[src/rtl/regfile_banked_if.sv]
// Register-file access bundle between the decoder/sequencer (master)
// and the banked register file (slave).
interface regfile_banked_if #(
   parameter int W  = 16,
   parameter int AW = 4,
   parameter int BW = 1
);
   logic [AW-1:0] rsa, rda, wa;
   logic [W-1:0]  rsrc, rdst, wd, isr_vec, pc, sp;
   logic          we, wbyte, inc_src, inc_dst, pc_inc, sp_dec, sr_we;
   logic          int_enter, int_exit;
   logic [3:0]    flags_in, flags;
   logic          gie, bank_ovf, bank_unf;
   logic [BW-1:0] bank;

   modport master (
      output rsa, rda, we, wa, wd, wbyte, inc_src, inc_dst, pc_inc, sp_dec,
             sr_we, flags_in, int_enter, isr_vec, int_exit,
      input  rsrc, rdst, pc, sp, flags, gie, bank, bank_ovf, bank_unf
   );

   modport slave (
      input  rsa, rda, we, wa, wd, wbyte, inc_src, inc_dst, pc_inc, sp_dec,
             sr_we, flags_in, int_enter, isr_vec, int_exit,
      output rsrc, rdst, pc, sp, flags, gie, bank, bank_ovf, bank_unf
   );
endinterface

[src/rtl/regfile_banked.sv]
// Banked CPU register file: shared PC/SP/SR/CG2 plus per-bank general
// registers that switch on interrupt entry/exit.
module regfile_banked #(
   parameter int          W       = 16,
   parameter int          NREG    = 16,
   parameter int          NBANK   = 2,
   parameter logic [15:0] SR_MASK = 16'h01FF,
   parameter int          BYPASS  = 1
) (
   input logic             clk,
   input logic             rst,
   regfile_banked_if.slave bus
);
   localparam int AW = $clog2(NREG);
   localparam int BW = (NBANK > 1) ? $clog2(NBANK) : 1;
   localparam logic [W-1:0] SRM = W'(SR_MASK);
   localparam logic [BW-1:0] BANK_TOP = BW'(NBANK - 1);

   logic [W-1:0]  pc_q, sp_q, sr_q;
   logic [W-1:0]  gr [NBANK][NREG];
   logic [W-1:0]  saved_sr [NBANK];
   logic [BW-1:0] bank_q;
   logic          ovf_q, unf_q;

   logic [W-1:0]  wbase, wval, sr_flags;
   logic          upd_en [3];
   logic [AW-1:0] upd_a [3];
   logic [W-1:0]  upd_v [3];

   function automatic logic [W-1:0] rd_raw(input logic [AW-1:0] a);
      if (a == AW'(0))      return pc_q;
      else if (a == AW'(1)) return sp_q;
      else if (a == AW'(2)) return sr_q;
      else if (a == AW'(3)) return '0;
      else                  return gr[bank_q][a];
   endfunction

   function automatic logic [W-1:0] inc_amt(input logic [AW-1:0] a);
      return (!bus.wbyte || a < AW'(2)) ? W'(2) : W'(1);
   endfunction

   always_comb begin
      wbase = bus.wbyte ? {{(W-8){1'b0}}, bus.wd[7:0]} : bus.wd;
      if (bus.wa == AW'(0) || bus.wa == AW'(1)) wval = {wbase[W-1:1], 1'b0};
      else if (bus.wa == AW'(2))                wval = wbase & SRM;
      else                                      wval = wbase;

      sr_flags    = sr_q;
      sr_flags[8] = bus.flags_in[3];
      sr_flags[2] = bus.flags_in[2];
      sr_flags[1] = bus.flags_in[1];
      sr_flags[0] = bus.flags_in[0];
      sr_flags    = sr_flags & SRM;

      // Slots ordered lowest to highest priority; later slots override.
      upd_en[0] = bus.inc_src && bus.rsa != AW'(2) && bus.rsa != AW'(3);
      upd_a[0]  = bus.rsa;
      upd_v[0]  = rd_raw(bus.rsa) + inc_amt(bus.rsa);
      upd_en[1] = bus.inc_dst && bus.rda != AW'(2) && bus.rda != AW'(3);
      upd_a[1]  = bus.rda;
      upd_v[1]  = rd_raw(bus.rda) + inc_amt(bus.rda);
      upd_en[2] = bus.we && bus.wa != AW'(3);
      upd_a[2]  = bus.wa;
      upd_v[2]  = wval;

      bus.rsrc = rd_raw(bus.rsa);
      bus.rdst = rd_raw(bus.rda);
      if (BYPASS != 0 && bus.we && bus.wa != AW'(3)) begin
         if (bus.wa == bus.rsa) bus.rsrc = wval;
         if (bus.wa == bus.rda) bus.rdst = wval;
      end
   end

   always_ff @(posedge clk) begin
      if (rst) begin
         pc_q   <= '0;
         sp_q   <= '0;
         sr_q   <= '0;
         bank_q <= '0;
         ovf_q  <= 1'b0;
         unf_q  <= 1'b0;
         for (int b = 0; b < NBANK; b++) begin
            saved_sr[b] <= '0;
            for (int r = 0; r < NREG; r++) gr[b][r] <= '0;
         end
      end else begin
         ovf_q <= 1'b0;
         unf_q <= 1'b0;
         if (bus.pc_inc) pc_q <= pc_q + W'(2);
         if (bus.sp_dec) sp_q <= sp_q - W'(2);
         if (bus.sr_we)  sr_q <= sr_flags;
         for (int k = 0; k < 3; k++) begin
            if (upd_en[k]) begin
               if (upd_a[k] == AW'(0))      pc_q <= upd_v[k];
               else if (upd_a[k] == AW'(1)) sp_q <= upd_v[k];
               else if (upd_a[k] == AW'(2)) sr_q <= upd_v[k];
               else                         gr[bank_q][upd_a[k]] <= upd_v[k];
            end
         end
         // Entry saves SR even on overflow so the context stays consistent.
         if (bus.int_enter) begin
            pc_q             <= {bus.isr_vec[W-1:1], 1'b0};
            sr_q             <= '0;
            saved_sr[bank_q] <= sr_q;
            if (bank_q < BANK_TOP) bank_q <= bank_q + 1'b1;
            else                   ovf_q  <= 1'b1;
         end else if (bus.int_exit) begin
            if (bank_q != '0) begin
               bank_q <= bank_q - 1'b1;
               sr_q   <= saved_sr[bank_q - 1'b1];
            end else begin
               unf_q <= 1'b1;
            end
         end
      end
   end

   assign bus.pc       = pc_q;
   assign bus.sp       = sp_q;
   assign bus.flags    = {sr_q[8], sr_q[2], sr_q[1], sr_q[0]};
   assign bus.gie      = sr_q[3];
   assign bus.bank     = bank_q;
   assign bus.bank_ovf = ovf_q;
   assign bus.bank_unf = unf_q;
endmodule

[src/flat_wrapper.sv]
// flat-port wrapper written by rule: the top's interface ports become plain ports
module regfile_banked_flat 
#(
   parameter int          W       = 16,
   parameter int          NREG    = 16,
   parameter int          NBANK   = 2,
   parameter logic [15:0] SR_MASK = 16'h01FF,
   parameter int          BYPASS  = 1
)
  (clk, rst, bus_rsa, bus_rda, bus_we, bus_wa, bus_wd, bus_wbyte, bus_inc_src, bus_inc_dst, bus_pc_inc, bus_sp_dec, bus_sr_we, bus_flags_in, bus_int_enter, bus_isr_vec, bus_int_exit, bus_rsrc, bus_rdst, bus_pc, bus_sp, bus_flags, bus_gie, bus_bank, bus_bank_ovf, bus_bank_unf);
  regfile_banked_if #(.W(W), .AW(4), .BW(1)) bus_i ();
  input logic clk;
  input logic rst;
  input wire logic [$bits(bus_i.rsa)-1:0] bus_rsa;
  input wire logic [$bits(bus_i.rda)-1:0] bus_rda;
  input wire logic [$bits(bus_i.we)-1:0] bus_we;
  input wire logic [$bits(bus_i.wa)-1:0] bus_wa;
  input wire logic [$bits(bus_i.wd)-1:0] bus_wd;
  input wire logic [$bits(bus_i.wbyte)-1:0] bus_wbyte;
  input wire logic [$bits(bus_i.inc_src)-1:0] bus_inc_src;
  input wire logic [$bits(bus_i.inc_dst)-1:0] bus_inc_dst;
  input wire logic [$bits(bus_i.pc_inc)-1:0] bus_pc_inc;
  input wire logic [$bits(bus_i.sp_dec)-1:0] bus_sp_dec;
  input wire logic [$bits(bus_i.sr_we)-1:0] bus_sr_we;
  input wire logic [$bits(bus_i.flags_in)-1:0] bus_flags_in;
  input wire logic [$bits(bus_i.int_enter)-1:0] bus_int_enter;
  input wire logic [$bits(bus_i.isr_vec)-1:0] bus_isr_vec;
  input wire logic [$bits(bus_i.int_exit)-1:0] bus_int_exit;
  output wire logic [$bits(bus_i.rsrc)-1:0] bus_rsrc;
  output wire logic [$bits(bus_i.rdst)-1:0] bus_rdst;
  output wire logic [$bits(bus_i.pc)-1:0] bus_pc;
  output wire logic [$bits(bus_i.sp)-1:0] bus_sp;
  output wire logic [$bits(bus_i.flags)-1:0] bus_flags;
  output wire logic [$bits(bus_i.gie)-1:0] bus_gie;
  output wire logic [$bits(bus_i.bank)-1:0] bus_bank;
  output wire logic [$bits(bus_i.bank_ovf)-1:0] bus_bank_ovf;
  output wire logic [$bits(bus_i.bank_unf)-1:0] bus_bank_unf;
  assign bus_i.rsa = bus_rsa;
  assign bus_i.rda = bus_rda;
  assign bus_i.we = bus_we;
  assign bus_i.wa = bus_wa;
  assign bus_i.wd = bus_wd;
  assign bus_i.wbyte = bus_wbyte;
  assign bus_i.inc_src = bus_inc_src;
  assign bus_i.inc_dst = bus_inc_dst;
  assign bus_i.pc_inc = bus_pc_inc;
  assign bus_i.sp_dec = bus_sp_dec;
  assign bus_i.sr_we = bus_sr_we;
  assign bus_i.flags_in = bus_flags_in;
  assign bus_i.int_enter = bus_int_enter;
  assign bus_i.isr_vec = bus_isr_vec;
  assign bus_i.int_exit = bus_int_exit;
  assign bus_rsrc = bus_i.rsrc;
  assign bus_rdst = bus_i.rdst;
  assign bus_pc = bus_i.pc;
  assign bus_sp = bus_i.sp;
  assign bus_flags = bus_i.flags;
  assign bus_gie = bus_i.gie;
  assign bus_bank = bus_i.bank;
  assign bus_bank_ovf = bus_i.bank_ovf;
  assign bus_bank_unf = bus_i.bank_unf;
  regfile_banked #(.W(W), .NREG(NREG), .NBANK(NBANK), .SR_MASK(SR_MASK), .BYPASS(BYPASS)) u_core (.clk(clk), .rst(rst), .bus(bus_i));
endmodule
[config.mk]
export PLATFORM = asap7
export DESIGN_NAME = regfile_banked_flat
export DESIGN_NICKNAME = d
export VERILOG_FILES = /design/src/rtl/regfile_banked_if.sv /design/src/rtl/regfile_banked.sv /design/src/flat_wrapper.sv
export SDC_FILE = /design/constraint.sdc
export NUM_CORES = 1
export LEC_CHECK = 0
export ABC_AREA = 1
export BUFFER_PORTS_ARGS = -buffer_cell BUFx2_ASAP7_75t_R
export CORE_ASPECT_RATIO = 1.4
export CORE_UTILIZATION = 53
export CORNER = BC
export DETAILED_ROUTE_END_ITERATION = 8
export PLACE_DENSITY = 0.76
export SLEW_MARGIN = 5
export SYNTH_ARGS = -nofsm -noshare
export SYNTH_HDL_FRONTEND = slang
export SYNTH_SLANG_ARGS = --single-unit
[constraint.sdc]
# times in ps, capacitances in fF
create_clock -name clk -period 395 [get_ports clk]
set_clock_uncertainty 15 [all_clocks]
set_input_delay 39.5 -clock clk [delete_from_list [all_inputs] [get_ports clk]]
set_output_delay 39.5 -clock clk [all_outputs]
set_load 2 [all_outputs]
; After elaboration in Yosys (flattened, before gate mapping)
; Memories as Yosys holds them, arrays and structs flattened. A register that Yosys moved wholly into a read port is not among the register bits.
; Cells that the tools add are included.
; Widths: inputs -> output; s select.
[totals]
regBits = 51
ram_bits = 544
input_bits = 59
out_inout_bits = 72
elab_cells = 1191
mem_count = 2
[mem_list]
columns = name, words, width, read_ports, rd_clocked_by_memory_dff, write_ports, line
row1 = u_core.gr, 2, 256, 1, 1, 2, regfile_banked.sv:20  ; logic [W-1:0] gr [NBANK][NREG];
row2 = u_core.saved_sr, 2, 16, 1, 0, 2, regfile_banked.sv:21  ; logic [W-1:0] saved_sr [NBANK];
[classes]
n_addsub = 6
order_cmp = 9
eq_ne = 16
mux = 612
bitwise = 517
n_reduce_logical = 22
[ops]
columns = op, n
row1 = $mux 256, 5
row2 = $mux 16, 57
row3 = $mux 1, 543
row4 = $or 1x1->1, 512
row5 = $reduce_or 256->1, 1
row6 = $demux 16 s4, 3
row7 = $bmux 16 s4, 2
row8 = $add 16x16->16, 2
row9 = $eq 4x2->1 const B, 5
row10 = $ne 4x2->1 const B, 5
row11 = $add 16x2->16 const B, 1
row12 = $reduce_or 16->1, 1
row13 = $sub 16x2->16 const B, 1
row14 = $ge 5x5->1 const B, 3
row15 = $lt 5x1->1 const B, 3
row16 = $not 4->5, 3
row17 = $eq 4x1->1 const B, 3
row18 = $logic_not 4->1, 3
row19 = $eq 4x4->1, 2
row20 = $logic_and 1x1->1, 8
row21 = $lt 4x2->1 const B, 2
row22 = $mux 2, 2
row23 = $reduce_or 2->1, 2
row24 = $logic_or 1x1->1, 3
row25 = 9 further kinds, 10

; Depth between registers and ports, before layout
; Gate-level depths: netlist of the first run.
[depth]
ltp_word = 23
mapped_depth = 22
ltp_nobuf = 19

; Worst setup path before layout of the first run
; OpenSTA, ideal clock, no wires.
[synth_path]
path_kind = input to register
start = input port rst
end = memory u_core.gr[0][161] (netlist name)
setup_ps = 15.1
arrival_time_ps = 367.2
t_required_ps = 364.9
slack_ps = -2.3
cell_stages = 18
n_path_buf = 3
cell_sequence = BUFx3 INVx2 AND3x4 AND3x1 BUFx6f NAND2x2 NAND2x2 AO21x2 NOR2x1 AND3x1 INVx2 NOR2x2 NOR2x2 BUFx12f NAND2x2 NAND2x2 INVx6 AO21x2
[synth_lines]
columns = item, line
row1 = start: declaration, flat_wrapper.sv:13  ; input logic rst;
row2 = end: declaration, regfile_banked.sv:20

==> results.yml, run 1 <==
route:
  dr_wl_m4_um: 3299
  drtAntennaViolNets: 0
  dr.pass1.iters: 5
  avgRoutedWirePerCell_um: 3.683
  drt_iter0_markers: 1043
  drt_wl_total_um: 19730
  dr_wl_m3_um: 9163
  drc: 0
  drt-vias-per-instance: 8.517
  dr_total_vias: 45620
  wirelength_m2_um: 4664
floorplanning:
  start_util_pct: 53.39
  dieArea_um2: 1087
  io_pins: 131
  die_w_um: 28.15
  num_rows: 135
  core_um2: 950.7
  chipHeight_um: 38.61
placement:
  dp_hpwl_um: 15330
  portBuffers: 129
  place_congestion: 0.8033
  dpl-instance-area_um2: 558.7
worst_setup_path:
  cp-end-kind: "register"
  path_max_fanout: 8
  critPathKind: "register to register"
  crit_path_start_kind: "register"
  crit_arrival_ps: 499
  required_ps: 450
global_route:
  grt_use_total_pct: 20.91
  busiest_layer: "M3"
  globalRoutem4Util_pct: 8.232
  grt_pass1_vias: 38770
  grt.m3_usage_pct: 42.16
  grt_use_m2_pct: 37.30
  grt_max_degree: 34
  grt_overflow: 0
  grt_first_pass_wirelength_um: 26430
outcome:
  outcome: "finished, violations left"
  violations: "setup timing"
synth:
  ys_ff_latch: 459
  syn_nets: 4446
  synth_top_area_share_pct: 26.37
  ys_top_cells_by_count: "NAND2x1, OAI21x1, INVx1"
  synth_ff_type: "DFFHQNx1"
  synthAdderAreaFrac_pct: 0
  synth_comb_area_leader: "compound AO/OA/AOI/OAI gates"
  yosys.cell_count.top_type: "NAND2x1"
  synthSimpleGateAreaFrac_pct: 26.15
  yosysTopAreaCell: "DFFHQNx1"
  yosys_warnings: 1
  netlist_instances: 4387
  yosysUniqueCellTypes: 46
  synth-seq-area-share_pct: 26.37
  synth_xor_xnor_area_share_pct: 1.359
  ys_async_sr_fraction_pct: 0
  syn-mean-instance-area_um2: 0.1157
  synth-compound-area-share_pct: 37.28
  syn_area_um2: 507.5
  synth_area_leaders: "DFFHQNx1, OAI21x1, NAND2x1"
clock_tree:
  cts_max_path_buffers: 3
  cts_tree: "done"
  insertion_delay_ps: 82
  clock-sinks: 459
  numCtsBuffers: 23
  cts.clk_slew.worst_paths_ps: 23
  htreeDepth: 1
  root_buffer: "BUFx8"
min_path:
  min_path_type: "input pin to register"
sta:
  finalCritPeriodShare_pct: 112.5
  rsz0062_at_grt: "yes"
  finalHoldWorstSlack_ps: 0.3807
  min_period_ps: 444.2
  max_freq_mhz: 2251
  setup_viol: 441
  slew_headroom_pct: 46.36
  slew_viol_final: 0
  worst_pin_slew_ps: 171.6
  setup_ws_ps: -49.24
  hold_viol_final: 0
finish:
  drive_gt1_share_pct: 33.48
  syn_to_final_growth_pct: 18.82
  n_antenna_cell: 0
  final_util_pct: 63.43
  finalNetCount: 5060
  fillers: 4628
  fin_area_um2: 603.0
power_and_ir_drop:
  powerDensity_nw_per_um2: 7910
  ir_worst_vdd_mv: 6.621
  p_leak_nw: 435.1
run:
  cap_violations: 0
==> layout by cell type (no fill, tap or decap), drive strengths merged, types with 80 or more instances in the layout <==
cell,count
OAI22,110
OR2,145
INV,515
NOR2,408
NAND2,601
AOI21,343
BUF,901
AO21,313
OA21,89
AO22,80
OAI21,533
AND2,177
DFFHQN,459
==> routing by layer <==
layer / vias up / part of all wire (%)
M1: 15830 / -
M2: 23800 / 24
M3: 4749 / 46
M4: 1132 / 17
M5: 78 / 12
M6: 30 / 0.38
M7: - / 0.54
==> timing repair <==
item                                   CTS  global route
hold buffers                            97             1
setup buffers                           57            60
endpoints found under the hold margin   84             1
resized for setup                      211           180
pin swaps                               77           241
cloned                                   3             0
setup endpoints to repair              268           437
==> final timing paths <==
path                          start           endpoint  slack (ps)  depth (start not counted)
setup reg to reg           register  u_core.gr[0][171]         -49                         23
hold reg to reg   u_core.gr[0][125]  u_core.gr[0][125]          19                          1
hold / removal       bus_isr_vec[4]   u_core.bus.pc[4]         0.4                          6
setup / recovery           register  u_core.gr[0][171]         -49                         23
==> where the power goes <==
group	leakage [nW]	switching (mW)	internal, mW
clock	10.1	0.681	0.681
sequential	75.1	0.0536	1.85
combinational	350	0.888	0.618
total	435	1.62	3.15
==> sequential cells by signal, indices dropped and copies added, names as in the netlist, named ones only <==
| name | flops |
|---|---|
| u_core.gr | 391 |
| u_core.saved_sr | 16 |
| u_core.bus.bank | 1 |
| u_core.bus.bank_ovf | 1 |
| u_core.bus.bank_unf | 1 |
| u_core.bus.pc | 16 |
| u_core.sr_q | 16 |
| u_core.bus.sp | 16 |
==> critical path: stages, from the launching register on <==
cell and delay, ps:
DFFHQNx3 52, BUFx6f 19, BUFx12f 14, BUFx12f 19
BUFx12f 16, NOR2x2 7, AO21x2 25, AO21x1 19
AOI211x1 12, NOR2x1 14, NAND2x1 19, AOI21x1 12
NAND2x1 17, BUFx3 18, NOR2x2 9, NAND3x2 16
BUFx3 16, BUFx6f 12, AND2x4 15, NOR2x2 11
BUFx6f 16, AND2x4 19, OAI21x1 13, NAND2x2 7
==> cell families (layout without fill, tap and decap cells) <==
family | after synthesis | count (layout)
AOI/OAI and AO/OA | 1645 | 1645
and+or+nand+nor | 1452 | 1452
DFF | 459 | 459
buffers and inverters | 788 | 1419
xor gates and xnor gates | 43 | 43
==> area by class of cell <==
cell class                 count  area [um^2]  area share (%)
clock buffer                  32        9.098           1.509
sequential                   459        133.9           22.20
inverter                     508        23.26           3.856
clock inverter                10        1.779          0.2950
multi-input combinational   3140        337.3           55.93
timing repair buffer         869        87.92           14.58
tap                          338        9.856           1.634
==> metrics by stage <==
step	power (mW)	setup TNS (ps)	setup slack [ps]	instances
after global routing	4.816	-14301	-49.12	5356
after detailed placement	3.280	-1949	-16.07	5111
after global placement	3.275	-1631	-16.90	5111
final	4.770	-13392	-49.24	5356
after floorplan	2.882	0	0.9522	4387
after CTS	4.664	-4443	-29.73	5309
(Power assumes the default switching activity.)
==> inputs of run 2 (changes only) <==
--- a/config.mk
+++ b/config.mk
@@ -8,10 +8,10 @@
 export ABC_AREA = 1
 export BUFFER_PORTS_ARGS = -buffer_cell BUFx2_ASAP7_75t_R
 export CORE_ASPECT_RATIO = 1.4
-export CORE_UTILIZATION = 53
+export CORE_UTILIZATION = 40
 export CORNER = BC
 export DETAILED_ROUTE_END_ITERATION = 8
-export PLACE_DENSITY = 0.76
+export PLACE_DENSITY = 0.61
 export SLEW_MARGIN = 5
 export SYNTH_ARGS = -nofsm -noshare
 export SYNTH_HDL_FRONTEND = slang
==> constraint.sdc (replaced) <==
# times in ps, capacitances in fF
create_clock -name clk -period 395 [get_ports clk]
set_clock_uncertainty 15 [all_clocks]
set_input_delay 59.25 -clock clk [delete_from_list [all_inputs] [get_ports clk]]
set_output_delay 59.25 -clock clk [all_outputs]
set_load 2 [all_outputs]
==> run 2 against run 1 <==
The flow still finishes with violations (setup timing). Clock power up 3%. Combinational power grew 5%. Critical path depth down 7. Design area up 3.4%. Utilization fell by 14 points. Die area up 30%. Largest power group unchanged. Sequential power about the same.
==> results.yml, run 2 (synthesized netlist as in run 1, its figures left out) <==
floorplanning:
  io_pins: 131
  dieArea_um2: 1417
  core_um2: 1259
  chipHeight_um: 44.15
  start_util_pct: 40.32
  die_w_um: 32.10
  num_rows: 155
clock_tree:
  cts_max_path_buffers: 3
  root_buffer: "BUFx8"
  htreeDepth: 1
  insertion_delay_ps: 88
  clock-sinks: 459
  cts.clk_slew.worst_paths_ps: 18
  numCtsBuffers: 25
  cts_tree: "done"
power_and_ir_drop:
  p_leak_nw: 458.5
  powerDensity_nw_per_um2: 7841
  ir_worst_vdd_mv: 5.143
sta:
  finalHoldWorstSlack_ps: 6.582
  worst_pin_slew_ps: 146.2
  min_period_ps: 456.9
  hold_viol_final: 0
  setup_tns_ps: -19043
  rsz0062_at_grt: "yes"
  setup_viol: 445
  setup_ws_ps: -61.86
  slew_headroom_pct: 54.32
  slew_viol_final: 0
  finalCritPeriodShare_pct: 115.7
  max_freq_mhz: 2189
worst_setup_path:
  critPathKind: "register to output pin"
  cp_slowest_stage_delay_ps: 59
  r2r-end: "u_core.gr[0][143]"
  ff2ff_setup_slack_ps: -60
  required_ps: 321
  crit_path_start_kind: "register"
  path_max_fanout: 6
  reg2reg_depth: 24
  crit_chain: "BUFx12f, BUFx12f, BUFx12f, BUFx6f, OR2x2, NAND2x1, AO22x2, OAI21x1, NAND2x1, OAI21x1, NAND2x1, AOI21x1, INVx3, BUFx6f, AO21x1, BUFx3"
  cp-end-kind: "output pin"
  crit_arrival_ps: 383
  cp_slowest_cell: "DFFHQNx3"
route:
  dr_wl_m4_um: 2796
  drc: 0
  dr.pass1.iters: 6
  avgRoutedWirePerCell_um: 3.815
  drt_iter0_markers: 865
  drtAntennaViolNets: 0
  dr_total_vias: 46070
  drt-vias-per-instance: 8.339
  drt_wl_total_um: 21080
  dr_wl_m3_um: 10110
  wirelength_m2_um: 6090
placement:
  portBuffers: 129
  pre_cts_ws_ps: -34.34
  place_congestion: 0.7386
  dp_hpwl_um: 16700
finish:
  syn_to_final_growth_pct: 22.90
  regMostFlops: "u_core.gr"
  final_common_cell: "BUFx3"
  largest_reg_flops: 391
  finalNetCount: 5177
  drive_gt1_share_pct: 36.15
  final_util_pct: 49.55
  layout.cells.most_common_list: "BUFx3, OAI21x1, NAND2x1"
  n_antenna_cell: 0
global_route:
  grt_first_pass_wirelength_um: 27960
  grt.m3_usage_pct: 35.38
  grt_overflow: 0
  globalRoutem4Util_pct: 5.581
  grt_use_total_pct: 17.19
  grt_use_m2_pct: 33.14
  grt_pass1_vias: 38700
  busiest_layer: "M3"
  grt_max_degree: 34
run:
  cap_violations: 0
outcome:
  outcome: "finished, violations left"
  violations: "setup timing"
min_path:
  min_path_type: "input pin to register"
  min_path_cells: 6
  hold_end: "u_core.bus.pc[6]"
  worstHoldStart: "bus_isr_vec[6]"
[run 2: metal layers]
metal	vias to the layer above	share of wire, %
M7	-	0.57
M6	22	0.21
M5	36	9.1
M4	749	13
M3	3966	48
M2	25240	29
M1	16060	-
[run 2: worst max-delay path by stage]
stage                   endpoint  slack [ps]  depth (start not counted)
2_1_floorplan  u_core.gr[0][167]         -12                         21
3_3_place_gp    u_core.gr[1][44]         -35                         19
3_5_place_dp   u_core.gr[0][112]         -34                         18
4_1_cts             bus_rdst[13]         -61                         13
5_1_grt              bus_rsrc[1]         -70                         17
6_report             bus_rdst[4]         -62                         16
[run 2: what timing repair did]
item	4_1_cts	5_1_grt
pin swaps	256	191
gates cloned	11	1
setup endpoints to repair	391	445
setup buffers	93	54
hold buffers	57	0
resized for setup	325	131
endpoints found under the hold margin	41	0
[run 2: final cells by class]
| class | count | area [um^2] |
|---|---|---|
| clock buffer | 31 | 8.835 |
| tap | 388 | 11.31 |
| multi-input combinational | 3140 | 340.0 |
| timing repair buffer | 984 | 102.5 |
| clock inverter | 15 | 3.689 |
| sequential | 459 | 133.9 |
| fill | 6639 | 635.0 |
| inverter | 508 | 23.63 |
[run 2: worst max-delay path, delay by kind of cell, from the launching register on]
kind | cells | cell delay, ps
buffers and inverters | 7 | 99
flip-flops | 1 | 59
AND/OR/NAND/NOR | 4 | 57
AO/OA/AOI/OAI | 5 | 71
[run 2: where the power goes]
| group | switching, mW | internal (mW) |
|---|---|---|
| logic | 0.921 | 0.664 |
| clock network | 0.726 | 0.678 |
| registers | 0.0525 | 1.85 |
[run 2: metrics by stage]
step | cells | instance area [um^2] | power, mW
after floorplan | 4387 | 511.4 | 2.899
after global placement | 5274 | 574.2 | 3.356
after detailed placement | 5274 | 574.2 | 3.359
after CTS | 5475 | 613.8 | 4.821
after global routing | 5525 | 623.8 | 4.952
final | 5525 | 623.8 | 4.891
==> inputs of run 3 (changes only) <==
--- a/config.mk
+++ b/config.mk
@@ -5,7 +5,6 @@
 export SDC_FILE = /design/constraint.sdc
 export NUM_CORES = 1
 export LEC_CHECK = 0
-export ABC_AREA = 1
 export BUFFER_PORTS_ARGS = -buffer_cell BUFx2_ASAP7_75t_R
 export CORE_ASPECT_RATIO = 1.4
 export CORE_UTILIZATION = 40
==> run 3 against run 2 <==
The flow finishes with violations (slew limit, setup timing). Die area decreased by 6.4%. Synthesized cell count decreased by 12%. Largest cell class unchanged. Global-route usage increased by 1.7 points. Setup slack got worse by 9.7 ps. Design area decreased by 11%.
==> results.yml, run 3 <==
outcome:
  outcome: "finished, violations left"
  violations: "slew limit, setup timing"
min_path:
  min_path_type: "input pin to register"
  worstHoldStart: "bus_wd[9]"
sta:
  slew_viol_final: 28
  hold_viol_final: 0
  setup_ws_ps: -71.58
  finalCritPeriodShare_pct: 118.1
  worst_pin_slew_ps: 344.3
  min_period_ps: 466.6
  max_freq_mhz: 2143
  setup_viol: 444
  setup_tns_ps: -19218
  rsz0062_at_grt: "yes"
  slew_headroom_pct: -7.588
clock_tree:
  cts_max_path_buffers: 3
  insertion_delay_ps: 82
  numCtsBuffers: 24
  root_buffer: "BUFx8"
  cts.clk_slew.worst_paths_ps: 18
  htreeDepth: 1
  clock-sinks: 459
  cts_tree: "done"
synth:
  synth_comb_area_leader: "compound AO/OA/AOI/OAI gates"
  synthSimpleGateAreaFrac_pct: 18.65
  ys_top_cells_by_count: "DFFHQNx1, OA21x2, AO21x1"
  syn_nets: 3915
  synth_xor_xnor_area_share_pct: 1.738
  synth_top_area_share_pct: 28.29
  synth_area_leaders: "DFFHQNx1, OA21x2, AO21x1"
  yosys_warnings: 1
  synth-seq-area-share_pct: 28.29
  yosys.cell_count.top_type: "DFFHQNx1"
  ys_async_sr_fraction_pct: 0
  synth_ff_type: "DFFHQNx1"
  synthAdderAreaFrac_pct: 0
  syn_area_um2: 473.0
  netlist_instances: 3856
  ys_ff_latch: 459
  syn-mean-instance-area_um2: 0.1227
  synth-compound-area-share_pct: 42.07
  yosysTopAreaCell: "DFFHQNx1"
  yosysUniqueCellTypes: 49
worst_setup_path:
  crit_arrival_ps: 392
  required_ps: 321
  path_max_fanout: 6
  cp-end-kind: "output pin"
  crit_path_start_kind: "register"
  critPathKind: "register to output pin"
route:
  drt_iter0_markers: 1479
  dr.pass1.iters: 6
  dr_wl_m3_um: 10250
  drtAntennaViolNets: 0
  drt-vias-per-instance: 9.839
  dr_total_vias: 46880
  dr_wl_m4_um: 3567
  drc: 0
  wirelength_m2_um: 5905
  drt_wl_total_um: 21930
  avgRoutedWirePerCell_um: 4.601
finish:
  syn_to_final_growth_pct: 17.46
  layout.cells.most_common_list: "BUFx3, DFFHQNx1, OA21x2"
  final_common_cell: "BUFx3"
  final_cell_count_no_fill: 4765
  n_antenna_cell: 0
  finalNetCount: 4430
  drive_gt1_share_pct: 44.22
  regMostFlops: "u_core.gr"
  final_util_pct: 47.31
  largest_reg_flops: 391
floorplanning:
  num_rows: 150
  chipHeight_um: 42.69
  core_um2: 1174
  die_w_um: 31.06
  io_pins: 131
  dieArea_um2: 1326
  start_util_pct: 40.28
global_route:
  grt_first_pass_wirelength_um: 28550
  grt_max_degree: 84
  grt_pass1_vias: 38190
  grt_overflow: 0
  grt_use_total_pct: 18.88
power_and_ir_drop:
  p_leak_nw: 390.2
  p_total_mw: 5.460
  ir_worst_vdd_mv: 3.982
  powerDensity_nw_per_um2: 9826
placement:
  dp_hpwl_um: 16560
  pre_cts_ws_ps: -52.89
  portBuffers: 129
  placedCellCount: 4549
  place_congestion: 0.7671
run:
  cap_violations: 0
==> run 3: final timing paths <==
check | slack [ps] | endpoint | cells after the start
hold / removal | 5 | u_core.gr[0][73] | 3
hold reg to reg | 20 | u_core.gr[1][143] | 1
setup / recovery | -72 | bus_rsrc[14] | 12
setup reg to reg | -65 | u_core.gr[1][191] | 16
==> run 3: final cells by class <==
type | count | area, um^2
repair buffers | 860 | 87.71
multi-input cells | 2725 | 299.2
inverters | 301 | 13.34
clock inverters | 9 | 1.021
fillers | 6152 | 618.8
flip-flops and latches | 459 | 133.9
well taps | 376 | 10.96
clock buffers | 35 | 9.535
==> run 3: cell families (layout without fill, tap and decap cells) <==
group	count (synthesis)	in the layout
compound gates	1681	1682
simple gates	990	992
buf+inv	675	1205
flops	459	459
xor+xnor	51	51
==> run 3: what timing repair did <==
item	4_1_cts	5_1_grt
hold buffers	56	1
pin swaps	162	93
cloned	7	2
endpoints found under the setup margin	412	436
setup buffers	79	30
resized for setup	189	60
endpoints found under the hold margin	29	1
==> run 3: report_power, final <==
group / switching, mW / internal, mW / total, mW / leakage, nW
clock network: 0.690 / 0.696 / 1.39 / 10.1
logic: 1.08 / 0.971 / 2.05 / 305
registers: 0.0841 / 1.93 / 2.02 / 75.3
total: 1.86 / 3.60 / 5.46 / 390
==> run 3: per-layer routing <==
layer,track usage [%],vias up,part of all wire [%]
M2,36.14,25300,27
M1,-,15210,-
M5,11.45,54,9.6
M4,7.056,1099,16
M7,0.1424,-,0.12
M3,38.00,5216,47
M6,0.004672,6,0.26
==> run 3: metrics by stage <==
| step | area [um^2] | hold WS [ps] |
|---|---|---|
| floorplan | 473.1 | 18.88 |
| global placement | 519.0 | 19.76 |
| detailed placement | 519.0 | 19.98 |
| CTS | 549.9 | 0.1007 |
| global route | 555.6 | 2.285 |
| finish | 555.6 | 5.285 |
==> run 3: worst max-delay path, stage by stage (launching register included) <==
cell	delay [ps]
DFFHQNx3	61
BUFx6f	24
BUFx12f	18
BUFx12f	14
BUFx6f	14
OA211x2	21
AO21x1	20
AO222x2	33
AO221x1	28
AO21x1	21
BUFx3	16
OA21x2	18
BUFx3	14
